$ cat src/rtl/fp_add_pkg.sv
// rtl/fp_add_pkg.sv - shared FP field helpers and tag type for the FP adder scheduler
package fp_add_pkg;

    localparam int FP_W     = 32;
    localparam int EXP_W    = 8;
    localparam int MAN_W    = 23;
    localparam int TAG_ID_W = 2;

    typedef logic [FP_W-1:0] fp_t;

    // One tag-pipeline stage: marks a live adder slot and who asked for it
    typedef struct packed {
        logic                valid;
        logic [TAG_ID_W-1:0] id;
    } tag_t;

    function automatic logic fp_sign(input fp_t x);
        return x[FP_W-1];
    endfunction

    function automatic logic [EXP_W-1:0] fp_exp(input fp_t x);
        return x[FP_W-2 -: EXP_W];
    endfunction

    function automatic logic [MAN_W-1:0] fp_man(input fp_t x);
        return x[MAN_W-1:0];
    endfunction

endpackage

$ cat src/rtl/rr_arbiter.sv
// rtl/rr_arbiter.sv - round-robin one-hot arbiter with next-pointer output
module rr_arbiter #(
    parameter int NUM_REQ = 4,
    parameter int PTR_W   = 2
) (
    input  logic [NUM_REQ-1:0] i_req,
    input  logic               i_en,
    input  logic [PTR_W-1:0]   i_ptr,
    output logic [NUM_REQ-1:0] o_grant,
    output logic [PTR_W-1:0]   o_next_ptr
);

    // Search ptr, ptr+1, ... and grant the first requester found
    always_comb begin
        logic [PTR_W-1:0] idx;
        logic             found;
        o_grant    = '0;
        o_next_ptr = i_ptr;
        idx        = '0;
        found      = 1'b0;
        for (int k = 0; k < NUM_REQ; k++) begin
            idx = PTR_W'((int'(i_ptr) + k) % NUM_REQ);
            if (i_en && !found && i_req[idx]) begin
                o_grant[idx] = 1'b1;
                o_next_ptr   = PTR_W'((int'(idx) + 1) % NUM_REQ);
                found        = 1'b1;
            end
        end
    end

endmodule

$ cat src/rtl/fp_add_scheduler.sv
// rtl/fp_add_scheduler.sv - credit-gated round-robin sharing of one pipelined FP adder
module fp_add_scheduler
    import fp_add_pkg::*;
#(
    parameter int NUM_REQ     = 4,
    parameter int ADD_LATENCY = 5,
    parameter int FIFO_DEPTH  = 8,
    parameter int ID_W        = 2
) (
    input  logic                    clk,
    input  logic                    reset,
    input  logic [NUM_REQ-1:0]      req_valid,
    output logic [NUM_REQ-1:0]      req_ready,
    input  logic [NUM_REQ*FP_W-1:0] req_a,
    input  logic [NUM_REQ*FP_W-1:0] req_b,
    output logic                    add_valid,
    output logic [FP_W-1:0]         add_a,
    output logic [FP_W-1:0]         add_b,
    input  logic [FP_W-1:0]         add_result,
    output logic                    rsp_valid,
    input  logic                    rsp_ready,
    output logic [ID_W-1:0]         rsp_id,
    output logic [FP_W-1:0]         rsp_data
);

    localparam int CNT_W = $clog2(FIFO_DEPTH + 1);
    localparam int AW    = $clog2(FIFO_DEPTH);

    logic [ID_W-1:0]    r_ptr;
    logic [ID_W-1:0]    w_next_ptr;
    logic [NUM_REQ-1:0] w_grant;
    logic               w_hs;
    logic               w_can_issue;
    int                 w_inflight;
    logic [ID_W-1:0]    w_gnt_id;
    fp_t                w_gnt_a;
    fp_t                w_gnt_b;
    fp_t                r_add_a;
    fp_t                r_add_b;

    // Stage 0 is the issue register (it drives add_valid); stage ADD_LATENCY meets add_result
    tag_t               r_tag [ADD_LATENCY+1];

    logic [ID_W-1:0]    r_fifo_id   [FIFO_DEPTH];
    fp_t                r_fifo_data [FIFO_DEPTH];
    logic [AW-1:0]      r_wr;
    logic [AW-1:0]      r_rd;
    logic [CNT_W-1:0]   r_count;
    logic               w_push;
    logic               w_pop;

    // Every live tag stage is a future FIFO entry, so it holds a credit
    always_comb begin
        w_inflight = 0;
        for (int i = 0; i <= ADD_LATENCY; i++) begin
            w_inflight = w_inflight + int'(r_tag[i].valid);
        end
        w_can_issue = (int'(r_count) + w_inflight) < FIFO_DEPTH;
    end

    rr_arbiter #(
        .NUM_REQ (NUM_REQ),
        .PTR_W   (ID_W)
    ) u_arb (
        .i_req      (req_valid),
        .i_en       (w_can_issue & reset),
        .i_ptr      (r_ptr),
        .o_grant    (w_grant),
        .o_next_ptr (w_next_ptr)
    );

    assign req_ready = w_grant;
    assign w_hs      = |w_grant;

    // Select the granted requester's ID and operands
    always_comb begin
        w_gnt_id = '0;
        w_gnt_a  = '0;
        w_gnt_b  = '0;
        for (int i = 0; i < NUM_REQ; i++) begin
            if (w_grant[i]) begin
                w_gnt_id = ID_W'(i);
                w_gnt_a  = req_a[FP_W*i +: FP_W];
                w_gnt_b  = req_b[FP_W*i +: FP_W];
            end
        end
    end

    // Rotate the pointer and register operands on each handshake; operands hold otherwise
    always_ff @(posedge clk) begin
        if (!reset) begin
            r_ptr   <= '0;
            r_add_a <= '0;
            r_add_b <= '0;
        end else if (w_hs) begin
            r_ptr   <= w_next_ptr;
            r_add_a <= {fp_sign(w_gnt_a), fp_exp(w_gnt_a), fp_man(w_gnt_a)};
            r_add_b <= {fp_sign(w_gnt_b), fp_exp(w_gnt_b), fp_man(w_gnt_b)};
        end
    end

    assign add_valid = r_tag[0].valid;
    assign add_a     = r_add_a;
    assign add_b     = r_add_b;

    // Tag shift register; clearing it on reset discards results still inside the adder
    always_ff @(posedge clk) begin
        if (!reset) begin
            for (int i = 0; i <= ADD_LATENCY; i++) begin
                r_tag[i] <= '0;
            end
        end else begin
            r_tag[0].valid <= w_hs;
            r_tag[0].id    <= TAG_ID_W'(w_gnt_id);
            for (int i = 1; i <= ADD_LATENCY; i++) begin
                r_tag[i] <= r_tag[i-1];
            end
        end
    end

    assign w_push = r_tag[ADD_LATENCY].valid;
    assign w_pop  = rsp_valid & rsp_ready;

    // FIFO storage write; contents need no reset because the count gates visibility
    always_ff @(posedge clk) begin
        if (w_push) begin
            r_fifo_id[r_wr]   <= ID_W'(r_tag[ADD_LATENCY].id);
            r_fifo_data[r_wr] <= add_result;
        end
    end

    // FIFO pointers and occupancy
    always_ff @(posedge clk) begin
        if (!reset) begin
            r_wr    <= '0;
            r_rd    <= '0;
            r_count <= '0;
        end else begin
            if (w_push) begin
                r_wr <= (r_wr == AW'(FIFO_DEPTH - 1)) ? '0 : r_wr + AW'(1);
            end
            if (w_pop) begin
                r_rd <= (r_rd == AW'(FIFO_DEPTH - 1)) ? '0 : r_rd + AW'(1);
            end
            case ({w_push, w_pop})
                2'b10:   r_count <= r_count + CNT_W'(1);
                2'b01:   r_count <= r_count - CNT_W'(1);
                default: r_count <= r_count;
            endcase
        end
    end

    assign rsp_valid = (r_count != '0);
    assign rsp_id    = rsp_valid ? r_fifo_id[r_rd]   : '0;
    assign rsp_data  = rsp_valid ? r_fifo_data[r_rd] : '0;

    // The credit rule must keep a non-popping push away from a full FIFO
    a_no_push_when_full: assert property (@(posedge clk) disable iff (!reset)
        !(w_push && !w_pop && (r_count == CNT_W'(FIFO_DEPTH))));

endmodule

$ cat config.mk
export PLATFORM = ihp-sg13g2
export DESIGN_NAME = fp_add_scheduler
export DESIGN_NICKNAME = d
export VERILOG_FILES = /design/src/rtl/fp_add_pkg.sv /design/src/rtl/rr_arbiter.sv /design/src/rtl/fp_add_scheduler.sv
export SDC_FILE = /design/constraint.sdc
export NUM_CORES = 1
export LEC_CHECK = 0
export ABC_AREA = 1
export ABC_CLOCK_PERIOD_IN_PS = 2200
export BUFFER_PORTS_ARGS = -buffer_cell sg13g2_buf_2
export CELL_PAD_IN_SITES_DETAIL_PLACEMENT = 1
export CELL_PAD_IN_SITES_GLOBAL_PLACEMENT = 2
export CORE_MARGIN = 25
export CORE_UTILIZATION = 37
export DETAILED_ROUTE_END_ITERATION = 6
export PLACE_DENSITY_LB_ADDON = 0.2
export SLEW_MARGIN = 20
export SYNTH_ARGS = -nofsm -noshare
export SYNTH_HDL_FRONTEND = slang
export SYNTH_SLANG_ARGS = --single-unit
$ cat constraint.sdc
create_clock -name clk -period 2.2 [get_ports clk]
set_input_delay 0.22 -clock clk [delete_from_list [all_inputs] [get_ports clk]]
set_output_delay 0.22 -clock clk [all_outputs]
set_load 0.01 [all_outputs]
$ cat ihp-sg13g2_excerpts/config.mk
# Some lines of ihp-sg13g2/config.mk
# A value set with ?= is a default, which the design's own settings replace.
export DONT_USE_CELLS += \
sg13g2_lgcp_1 \
sg13g2_sighold \
sg13g2_slgcp_1 \
sg13g2_dfrbp_2
export IO_PLACER_V ?= Metal2
export IO_PLACER_H ?= Metal3
export MIN_ROUTING_LAYER    ?= Metal2
export MAX_ROUTING_LAYER    ?= Metal5
$ cat ihp-sg13g2_excerpts/tech.lef
# Some lines of ihp-sg13g2/lef/sg13g2_tech.lef
LAYER Metal2
  TYPE ROUTING ;
  DIRECTION VERTICAL ;
  PITCH 0.48 ;
  WIDTH 0.20 ;
END Metal2
LAYER Metal3
  TYPE ROUTING ;
  DIRECTION HORIZONTAL ;
  PITCH 0.42 ;
  WIDTH 0.20 ;
END Metal3
LAYER Metal4
  TYPE ROUTING ;
  DIRECTION VERTICAL ;
  PITCH 0.48 ;
  WIDTH 0.20 ;
END Metal4
LAYER Metal5
  TYPE ROUTING ;
  DIRECTION HORIZONTAL ;
  PITCH 0.42 ;
  WIDTH 0.20 ;
END Metal5
# Some lines of ihp-sg13g2/lef/sg13g2_stdcell.lef
SITE CoreSite
  CLASS CORE ;
  SIZE 0.48 BY 3.78 ;
END CoreSite
$ cat ihp-sg13g2_excerpts/setRC.tcl
# Some lines of ihp-sg13g2/setRC.tcl
# Resistance in kohm and capacitance in pF, per um of wire. Final timing uses extracted values instead.
set_layer_rc -layer Metal2 -resistance 2.53519E-03 -capacitance 1.69121E-04
set_layer_rc -layer Metal3 -resistance 1.54329E-03 -capacitance 1.82832E-04
set_layer_rc -layer Metal4 -resistance 6.31424E-04 -capacitance 1.66454E-04
set_layer_rc -layer Metal5 -resistance 6.84051E-04 -capacitance 8.57431E-05
set_wire_rc -signal -resistance 2.07259E-03 -capacitance 1.73072E-04
set_wire_rc -clock -resistance 2.48603E-03 -capacitance 1.44812E-04
$ cat ihp-sg13g2_excerpts/cells.lib
/* An excerpt, not the whole library; the values are those that the flow read. Cells: for some kinds
   of gate, the type with the most instances after synthesis of run 1. Some cells of the worst setup
   path after layout of run 1 are included. Delay tables are given for some arcs of that path.
   Further tables are examples, with their first few index points only. Everything else is left out.
   */
/* ihp-sg13g2/lib/sg13g2_stdcell_typ_1p20V_25C.lib */
library (sg13g2_stdcell_typ_1p20V_25C) {
  delay_model : table_lookup;
  capacitive_load_unit (1,pf);
  leakage_power_unit : "1pW";
  time_unit : "1ns";
  voltage_unit : "1V";
  nom_temperature : 25;
  nom_voltage : 1.2;
  operating_conditions (sg13g2_stdcell_typ_1p20V_25C) {
    process : 1;
    temperature : 25;
    voltage : 1.2;
  }
  lu_table_template (TIMING_DELAY_7x7ds1) {
    variable_1 : input_net_transition;
    variable_2 : total_output_net_capacitance;
  }
  power_lut_template (passive_POWER_7x1ds1) {
    variable_1 : input_transition_time;
  }
  cell (sg13g2_buf_8) {
    area : 23.5872;
    pin (X) {
      direction : "output";
      function : "A";
      max_capacitance : 2.4;
      timing () {
        related_pin : "A";
        timing_sense : positive_unate;
        timing_type : combinational;
        cell_rise (TIMING_DELAY_7x7ds1) {
          index_1 ("0.0186, 0.0966, 0.174, 0.3294, 0.6408, 1.263, 2.5074");
          index_2 ("0.001, 0.1872, 0.312, 0.5184, 0.864, 1.44, 2.4");
          values ( \
            "0.0558704, 0.128711, 0.172578, 0.244419, 0.365035, 0.565099, 0.898737", \
            "0.0936785, 0.167695, 0.211413, 0.283443, 0.403843, 0.604508, 0.938082", \
            "0.118276, 0.194256, 0.23788, 0.309986, 0.430223, 0.630608, 0.964049", \
            "0.153844, 0.234287, 0.277558, 0.348997, 0.468887, 0.668695, 1.00243", \
            "0.202884, 0.292883, 0.335451, 0.406911, 0.526009, 0.725633, 1.05896", \
            "0.269509, 0.377137, 0.419155, 0.489546, 0.608051, 0.806617, 1.13888", \
            "0.359444, 0.487487, 0.536873, 0.606497, 0.725066, 0.923544, 1.25452" \
          );
        }
      }
    }
    pin (A) {
      direction : "input";
      capacitance : 0.00856578;
    }
  }
  cell (sg13g2_dfrbpq_1) {
    area : 48.9888;
    cell_leakage_power : 510.516;
    pin (Q) {
      direction : "output";
      function : "IQ";
      max_capacitance : 0.3;
    }
    pin (CLK) {
      direction : "input";
      capacitance : 0.00276968;
      internal_power () {
        rise_power (passive_POWER_7x1ds1) {
          index_1 ("0.0186, 0.0966, 0.174");
          values ( \
            "0.0110468, 0.0106605, 0.0106869" \
          );
        }
      }
    }
    pin (D) {
      direction : "input";
      capacitance : 0.00141962;
    }
    pin (RESET_B) {
      direction : "input";
      capacitance : 0.00508666;
    }
    ff (IQ,IQN) {
      clear : "RESET_B'";
      clocked_on : "CLK";
      next_state : "D";
    }
  }
  cell (sg13g2_inv_8) {
    area : 18.144;
    pin (Y) {
      direction : "output";
      function : "!(A)";
      max_capacitance : 2.4;
      timing () {
        related_pin : "A";
        timing_sense : negative_unate;
        timing_type : combinational;
        cell_fall (TIMING_DELAY_7x7ds1) {
          index_1 ("0.0186, 0.0966, 0.174, 0.3294, 0.6408, 1.263, 2.5074");
          index_2 ("0.001, 0.1872, 0.312, 0.5184, 0.864, 1.44, 2.4");
          values ( \
            "0.0159371, 0.0723144, 0.107146, 0.164706, 0.26106, 0.421597, 0.689141", \
            "0.0310848, 0.117886, 0.155919, 0.214725, 0.311194, 0.471667, 0.73927", \
            "0.0387197, 0.151832, 0.196554, 0.260868, 0.359994, 0.520693, 0.788143", \
            "0.0482215, 0.202612, 0.260273, 0.338249, 0.449549, 0.617043, 0.885419", \
            "0.0610033, 0.277622, 0.355669, 0.458757, 0.597622, 0.791836, 1.07819", \
            "0.0778976, 0.381385, 0.493128, 0.634615, 0.822966, 1.07065, 1.41234", \
            "0.0993741, 0.516814, 0.678424, 0.88408, 1.14375, 1.48657, 1.93235" \
          );
        }
      }
    }
    pin (A) {
      direction : "input";
      capacitance : 0.0224507;
    }
  }
  cell (sg13g2_nand2_1) {
    area : 7.2576;
    cell_leakage_power : 81.2456;
    pin (Y) {
      direction : "output";
      function : "!(A*B)";
      max_capacitance : 0.3;
    }
    pin (A) {
      direction : "input";
      capacitance : 0.00288593;
    }
    pin (B) {
      direction : "input";
      capacitance : 0.00297812;
    }
  }
  cell (sg13g2_o21ai_1) {
    area : 9.072;
    cell_leakage_power : 126.64;
    pin (Y) {
      direction : "output";
      function : "!((A1+A2)*B1)";
      max_capacitance : 0.3;
    }
    pin (A1) {
      direction : "input";
      capacitance : 0.00337155;
    }
    pin (A2) {
      direction : "input";
      capacitance : 0.0033406;
    }
    pin (B1) {
      direction : "input";
      capacitance : 0.00320963;
    }
  }
}
# Cells and area after synthesis of run 1, for the excerpt's cell types
# synth_cells_by_type
lib_cell,n,area_um2
o21ai_1,454,4118.7
nand2_1,445,3229.6
dfrbpq_1,369,18076.9
buf_8,19,448.2
inv_8,1,18.1
other types (27),1066,11003.0
all cells,2354,36894.5

# Slew, load and delay along the final worst setup path of run 1
# With extracted wires. A load is pins plus wire; the timer also models wire resistance, so a delay can differ from the table's value at that load.
# layout_launch
kind,flip-flop to output port
launch_clock_arrival_ns,0.2832
# layout_arcs
lib_cell,pins,edges,input_wire_delay_ns,input_slew_ns,fanout,output_load_pF,arc_delay_ns
dfrbpq_2,CLK->Q,rise->rise,0.0000,0.0242,5,0.0414,0.2330
inv_8,A->Y,rise->fall,0.0007,0.0939,2,0.0110,0.0352
nand2_2,A->Y,fall->rise,0.0001,0.0228,4,0.0177,0.0460
nand2_2,A->Y,rise->fall,0.0002,0.0480,3,0.0131,0.0643
nand2_2,A->Y,fall->rise,0.0002,0.0536,2,0.0076,0.0398
nand3_1,B->Y,rise->fall,0.0000,0.0388,3,0.0152,0.1469
a21oi_2,A2->Y,fall->rise,0.0002,0.1470,2,0.0111,0.1215
nor2b_2,A->Y,rise->fall,0.0001,0.0800,1,0.0069,0.0451
nor2b_2,A->Y,fall->rise,0.0001,0.0293,1,0.0064,0.0497
nand2_2,A->Y,rise->fall,0.0000,0.0447,1,0.0079,0.0510
nand2_2,A->Y,fall->rise,0.0001,0.0392,2,0.0109,0.0410
nand4_1,A->Y,rise->fall,0.0001,0.0436,1,0.0038,0.0883
buf_2,A->X,fall->fall,0.0000,0.0974,5,0.0246,0.1297
nor3_1,C->Y,fall->rise,0.0003,0.0508,2,0.0109,0.1548
nor2_1,B->Y,rise->fall,0.0001,0.1710,1,0.0113,0.0992
nand2_2,A->Y,fall->rise,0.0002,0.0703,2,0.0208,0.0681
buf_8,A->X,rise->rise,0.0004,0.0642,4,0.0326,0.0903
buf_16,A->X,rise->rise,0.0005,0.0307,2,0.0217,0.0659
buf_16,A->X,rise->rise,0.0002,0.0199,1,0.0163,0.0596
# layout_capture
arrival_ns,1.9164
required_ns,1.9800
slack_ns,0.0636

==> results of run 1 <==
## critical path: cells and delay by family, from the launching register on
family | cells | cell delay (ps)
AO/OA/AOI/OAI | 1 | 120
flip-flops | 1 | 230
buffers and inverters | 5 | 390
AND/OR/NAND/NOR | 12 | 900
## final timing paths
kind | to | slack, ps | cells past startpoint
max | req_ready[3] | 60 | 18
min | add_b[28]$_SDFFE_PN0P_ | 110 | 3
max reg2reg | add_a[10]$_SDFFE_PN0P_ | 70 | 22
min reg2reg | r_tag[1][1]$_SDFF_PN0_ | 250 | 2
## cells in the mapped netlist, types with 2 or more instances
cell      count  area share
buf_1       132       0.026
a21oi_1     142       0.035
nand2b_1     39      0.0096
nand2_1     445       0.088
nor3_1       11      0.0027
nor2b_1       4     0.00098
nand2_2     240       0.071
buf_8        19       0.012
nor2b_2       3      0.0010
nand4_1       2     0.00059
buf_2         2     0.00049
buf_16       26       0.032
a21o_1        2     0.00069
buf_4         4      0.0016
a21oi_2      65       0.026
nor4_1        2     0.00059
nor2_2       56       0.017
o21ai_1     454        0.11
nor2_1      105       0.021
dfrbpq_1    369        0.49
mux2_1       35       0.017
nand3_1      12      0.0030
a22oi_1      36       0.011
inv_1       141       0.021
## repair_timing
item / CTS / global route
setup endpoints to repair: 6 / 73
gates cloned: 0 / 0
hold buffers: 0 / 0
gates resized for setup: 7 / 72
pin swaps: 2 / 11
setup buffers: 8 / 28
## cell type report
cell class / count / area (µm²)
sequential: 369 / 18100
timing repair buffer: 704 / 6840
clock inverter: 1 / 5.44
tie: 369 / 2680
inverter: 144 / 804
clock buffer: 58 / 2630
multi-input combinational: 1657 / 15400
fill: 7006 / 52300
## layer usage
| layer | vias to the layer above | global-route usage | part of all wire |
|---|---|---|---|
| Metal1 | 9504 | - | - |
| Metal5 | - | 0 | 0 |
| Metal2 | 8165 | 0.205 | 0.52 |
| Metal3 | 131 | 0.153 | 0.47 |
| Metal4 | 0 | 0.00104 | 0.0083 |
## sequential cells by signal (all words and copies together), names as in the netlist, named ones only
name         flops
add_a           32
add_b           32
r_count          4
r_fifo_data    256
r_fifo_id       16
r_ptr            2
r_rd             3
r_tag           18
r_wr             3
## through the flow
step | hold WS [ps] | worst slack, ps
floorplan | 241 | 405
global placement | 252 | 71.2
detailed placement | 251 | -6.69
CTS | 53.6 | -28.6
global route | 52.6 | -119
finish | 109 | 63.6
## power by group through the flow
stage	sequential, mW	clock [mW]	combinational (mW)
global placement	10.3	0	8.68
CTS	10.3	5.98	8.89
finish	10.2	5.88	9.42
global route	10.3	6.23	10.4
detailed placement	10.3	0	8.82
floorplan	10.3	0	6.50
## cell families (layout without fill, tap and decap cells)
group / Yosys count / in the layout
DFF: 369 / 369
AOI/OAI and AO/OA: 699 / 699
buffers and inverters: 327 / 907
and+or+nand+nor: 922 / 922
other: 1 / 369
xor gates and xnor gates: 1 / 1
muxes: 35 / 35
==> summary.txt, run 1 <==
Outcome
  – Status: finished, final reports clean

Worst setup path
  – CP Launch Point: r_tag[5][2]$_SDFF_PN0_
  – Crit-path cells: inv_8 -> nand2_2 -> nand2_2 -> nand2_2 -> nand3_1 -> a21oi_2 -> nor2b_2 -> nor2b_2 -> nand2_2 -> nand2_2 -> nand4_1 -> buf_2 -> nor3_1 -> nor2_1 -> nand2_2 -> buf_8 -> buf_16 -> buf_16
  – WP data required: a little under 2000 ps
  – Slowest stage delay, CP: between 200 and 250 ps
  – CP most frequent cell: nand2_2
  – Crit Path Class: flip-flop to output pin
  – Worst-path fanout max: 5
  – Slowest cell on crit path: dfrbpq_2
  – RR Startpoint: r_tag[5][2]$_SDFF_PN0_
  – Worst setup EP type: output pin
  – Arrival time at the worst endpoint: about 1900 ps
  – Crit start category: flip-flop

Finish
  – Inserted Diodes: 0
  – Non-filler cells in the finished layout: between 3000 and 4000
  – Share of layout cells above drive strength 1: 0.284
  – Post-route cell area: about 46000 µm²
  – Nets: 3596
  – Most frequent cells in the layout: o21ai_1 (454), nand2_1 (436), buf_2 (429), tiehi (369), dfrbpq_1 (367)
  – Most common cell after layout, fill and taps aside: o21ai_1
  – Layout area overhead: 25.9%
  – Final core utilization: 0.470

Power
  – Clock power share: 0.230
  – Seq pwr share: 0.401
  – Max IR drop VDD: between 10000 and 15000 µV
  – Switching Fraction: 0.302
  – Pwr dens: ~550 nW/µm²
  – Int Power: between 15 and 20 mW
  – Switching power total: 7.72 mW
  – Gate power share: 0.369
  – Design Power: between 20 and 30 mW
  – Leakage Power: 3270 nW

STA
  – Crit share post-route: 0.971
  – Final setup violation count: 0
  – Relative slew slack: 0.843
  – Hold Vio Cnt, Final: 0
  – Max-fanout violation count: 0
  – Max Slew Vio Count: 0
  – Min Clock Period, post-route: ~2100 ps
  – F_max: roughly 470 MHz
  – Worst clock skew: between 4 and 5 ps
  – Setup TNS: 0 ps
  – Worst-Margin Slew: a little under 400 ps
  – RSZ-0062 raised after global routing: true

Floorplanning
  – Num rows: 83
  – DIE HEIGHT: 366 µm
  – CORE AREA: 98800 µm²
  – Tap Count: 0
  – Die Width: roughly 370 µm
  – # IOs: between 300 and 400
  – Starting Density: 0.373
  – DIE AREA: about 130000 µm²

Logic synthesis
  – Multiplexer share of the synthesized area: 0.0172
  – Synth Flop Type: dfrbpq_1
  – Synth Warn #: 1
  – Cells after Synth: ~2400
  – Largest family of logic cells by synthesized area: simple AND/OR/NAND/NOR gates
  – Post-Syn Area per Cell: ~16 µm²
  – XOR/XNOR Fraction of Synth Area: 0.000393
  – Synthesized cell area: roughly 37000 µm²
  – Register area share after synthesis: 0.490
  – Synth Register Bits: 369
  – Complex-gate fraction of the synthesized area: 0.183
  – Synth cell types: 32
  – Simple-gate share of the synthesized area: 0.215

Flow run
  – Max-Cap Viols: 0

Route
  – Metal3 wire length: 43500 µm
  – Length of routed Metal4 wiring: ~770 µm
  – Vias: around 18000
  – Via/cell ratio: 5.39
  – # DRC: 0
  – Per-cell routed wire length: about 28 µm
  – Metal2 WL: 48500 µm
  – Final ANT Viol Nets: 0
  – DRT Wirelength: slightly above 90000 µm
  – DRT iter0 DRCs: slightly below 700
  – First-pass DRT Iterations: 5

Global routing
  – Vias in the first global route: a little under 20000
  – Initial antenna violation count: 0
  – GRT Residual Overflow: 0
  – Total Routing Usage GR: 0.0885
  – Pin count of the biggest net entering global routing: 9
  – First-pass GRT wire length: around 140000 µm

Clock tree
  – Clock Latency Late Sink: a little under 300 ps
  – Clock root buffer: buf_16
  – TritonCTS sink count: around 370
  – H-Tree Depth: 3
  – CTS tree: done
  – Clock Pin Slew Worst Setup and Hold Paths: ~30 ps
  – Cts bufs inserted: between 50 and 60
  – Max Root-Sink Buffers: 3

Placement
  – Number of port buffers: just under 400
  – Final GP Congestion: 0.608
  – Area after DPL: 43000 µm²
  – DP Cell Count: ~3200
  – Final HPWL DP: roughly 75000 µm

Min path
  – Worst Hold Class: primary input to flip-flop
  – HP Start: req_b[92]
(Power assumes the default switching activity.)
==> inputs of run 2 (changes only) <==
SETUP_SLACK_MARGIN = 0.2   (was default)
==> run 2 against run 1 <==
Compared with the run above:
- the run now ends with negative setup slack unresolved
- combinational power is 19% higher
- via count is 1.8% higher
- critical path depth is 4 higher
- critical path type is now flip-flop to flip-flop
- non-clock buffer count is 49 higher
- die area stayed put
- register-to-register slack worse by 150 ps
- first-iteration DRC count is 4.8% higher
- sequential share of layout area is 1.2 points lower
- maximum frequency is 6.4% lower
- setup slack worse by 150 ps
- critical endpoint is now r_ptr[1]$_SDFFE_PN0P_
- global-route usage is 0.10 points higher
==> summary.txt, run 2 (synthesis gave the netlist of run 1 again) <==
STA
  – Max Slew Vio Count: 0
  – RSZ-0062 raised after global routing: true
  – Min Clock Period, post-route: 2280 ps
  – Max-fanout violation count: 0
  – Worst-Margin Slew: between 300 and 400 ps
  – F_max: approximately 440 MHz
  – Relative slew slack: 0.843
  – Crit share post-route: 1.04
  – Hold WS: around 110 ps
  – Hold Vio Cnt, Final: 0
  – Final worst slack: -83.2 ps
  – Worst clock skew: about 4.7 ps
  – Final setup violation count: 40

Finish
  – Inserted Diodes: 0
  – Max FFs per register: 256
  – Nets: between 3000 and 4000
  – Most common cell after layout, fill and taps aside: o21ai_1
  – Register area: about 18000 µm²
  – Layout area overhead: 30.0%
  – Most frequent cells in the layout: o21ai_1 (454), buf_2 (448), nand2_1 (404), tiehi (369), dfrbpq_1 (366)
  – Final core utilization: 0.485
  – Fillers: 6933
  – Largest Register: r_fifo_data
  – Share of layout cells above drive strength 1: 0.305
  – Area of the multi-input gates: around 16000 µm²

Global routing
  – Pin count of the biggest net entering global routing: 9
  – First-pass GRT wire length: 140000 µm
  – Total Routing Usage GR: 0.0895
  – GRT Residual Overflow: 0
  – Initial antenna violation count: 0
  – Vias in the first global route: 20000

Floorplanning
  – Num rows: 83
  – Tap Count: 0
  – # IOs: 399
  – DIE HEIGHT: 366 µm
  – Starting Density: 0.373
  – CORE AREA: 98800 µm²
  – DIE AREA: around 130000 µm²
  – Die Width: 366 µm

Clock tree
  – Clock Pin Slew Worst Setup and Hold Paths: 30 ps
  – Clock Latency Late Sink: ~290 ps
  – H-Tree Depth: 3
  – Cts bufs inserted: 56
  – TritonCTS sink count: between 300 and 400
  – Max Root-Sink Buffers: 3
  – Clock root buffer: buf_16
  – CTS tree: done

Min path
  – Worst Hold Class: primary input to flip-flop

Route
  – Via/cell ratio: between 5 and 6
  – Length of routed Metal4 wiring: around 1400 µm
  – Metal2 WL: ~49000 µm
  – DRT Wirelength: 94500 µm
  – First-pass DRT Iterations: 5
  – Metal3 wire length: 43800 µm
  – Final ANT Viol Nets: 0
  – DRT iter0 DRCs: between 700 and 800
  – Vias: ~18000
  – Per-cell routed wire length: 28.2 µm
  – # DRC: 0

Worst setup path
  – Worst-path fanout max: 7
  – Arrival time at the worst endpoint: between 2000 and 2500 ps
  – WP data required: 2360 ps
  – Crit Path Class: flip-flop to flip-flop
  – Worst setup EP type: flip-flop
  – Crit start category: flip-flop

Placement
  – Number of port buffers: around 400
  – Final HPWL DP: 74900 µm
  – Final GP Congestion: ~0.61

Outcome
  – Failing checks: negative setup slack
  – Status: finished, violations left

Flow run
  – Max-Cap Viols: 0

Power
  – Leakage Power: roughly 3200 nW
  – Max IR drop VDD: roughly 19000 µV
  – Pwr dens: roughly 570 nW/µm²
-- run 2: cell types whose count changed in the layout (fill, tap and decap cells not counted), sizes merged --
cell,previous run,this run
buf,762,811
-- run 2: final timing paths --
check / startpoint / endpoint / slack [ps] / depth (start not counted)
max: r_ptr[0]$_SDFFE_PN0P_ / r_ptr[1]$_SDFFE_PN0P_ / -80 / 22
min: req_a[80] / add_a[16]$_SDFFE_PN0P_ / 110 / 3
max reg2reg: r_ptr[0]$_SDFFE_PN0P_ / r_ptr[1]$_SDFFE_PN0P_ / -80 / 22
min reg2reg: r_tag[0][1]$_SDFF_PN0_ / r_tag[1][1]$_SDFF_PN0_ / 250 / 2
-- run 2: timing repair --
action / CTS / global route
setup buffers: 58 / 26
hold buffers: 0 / 0
gates resized for setup: 90 / 119
endpoints found under the setup margin: 80 / 102
pin swaps: 22 / 69
hold endpoints to repair: 0 / 0
-- run 2: per-layer routing --
metal	up-vias	global-route usage	part of all wire
Metal1	9596	-	-
Metal2	8329	0.208	0.52
Metal3	190	0.154	0.46
Metal4	0	0.00126	0.015
Metal5	-	0	0
-- run 2: per-stage QoR --
step	std cells	area (µm²)	setup TNS, ps	power, mW	setup slack, ps
finish	3351	47900	-969	27.3	-83.2
global route	3351	47900	-11540	28.8	-264
CTS	3325	46800	0	26.2	103
detailed placement	3208	43000	-6.69	19.1	-6.69
global placement	3207	43000	0	19.0	71.2
floorplan	2722	39600	0	16.8	405
-- run 2: cell type report --
class	instances	area share
sequential	369	0.377
multi-input combinational	1657	0.324
timing repair buffer	753	0.171
tie	369	0.0559
clock buffer	58	0.0549
inverter	144	0.0168
clock inverter	1	0.000114
-- run 2: where the power goes --
| group | internal (mW) | switching (mW) | total, mW |
|---|---|---|---|
| Sequential | 9.86 | 0.380 | 10.2 |
| Combinational | 5.54 | 5.67 | 11.2 |
| Clock | 3.83 | 2.05 | 5.89 |
| Total | 19.2 | 8.10 | 27.3 |
-- run 2: critical path, stage by stage (launching register included) --
cell      delay, ps
dfrbpq_1        270
inv_1            90
nor2_1          190
nor2_1          100
mux2_1          160
nand4_1         120
buf_2           120
nor2b_2          90
nand2_2          60
buf_2            80
buf_1            70
buf_2            80
buf_1            70
buf_1            80
buf_1            70
buf_1            70
buf_1            70
buf_1            70
buf_1            80
buf_2            80
nand2_2          30
nor2_1           40
nor2_1           50
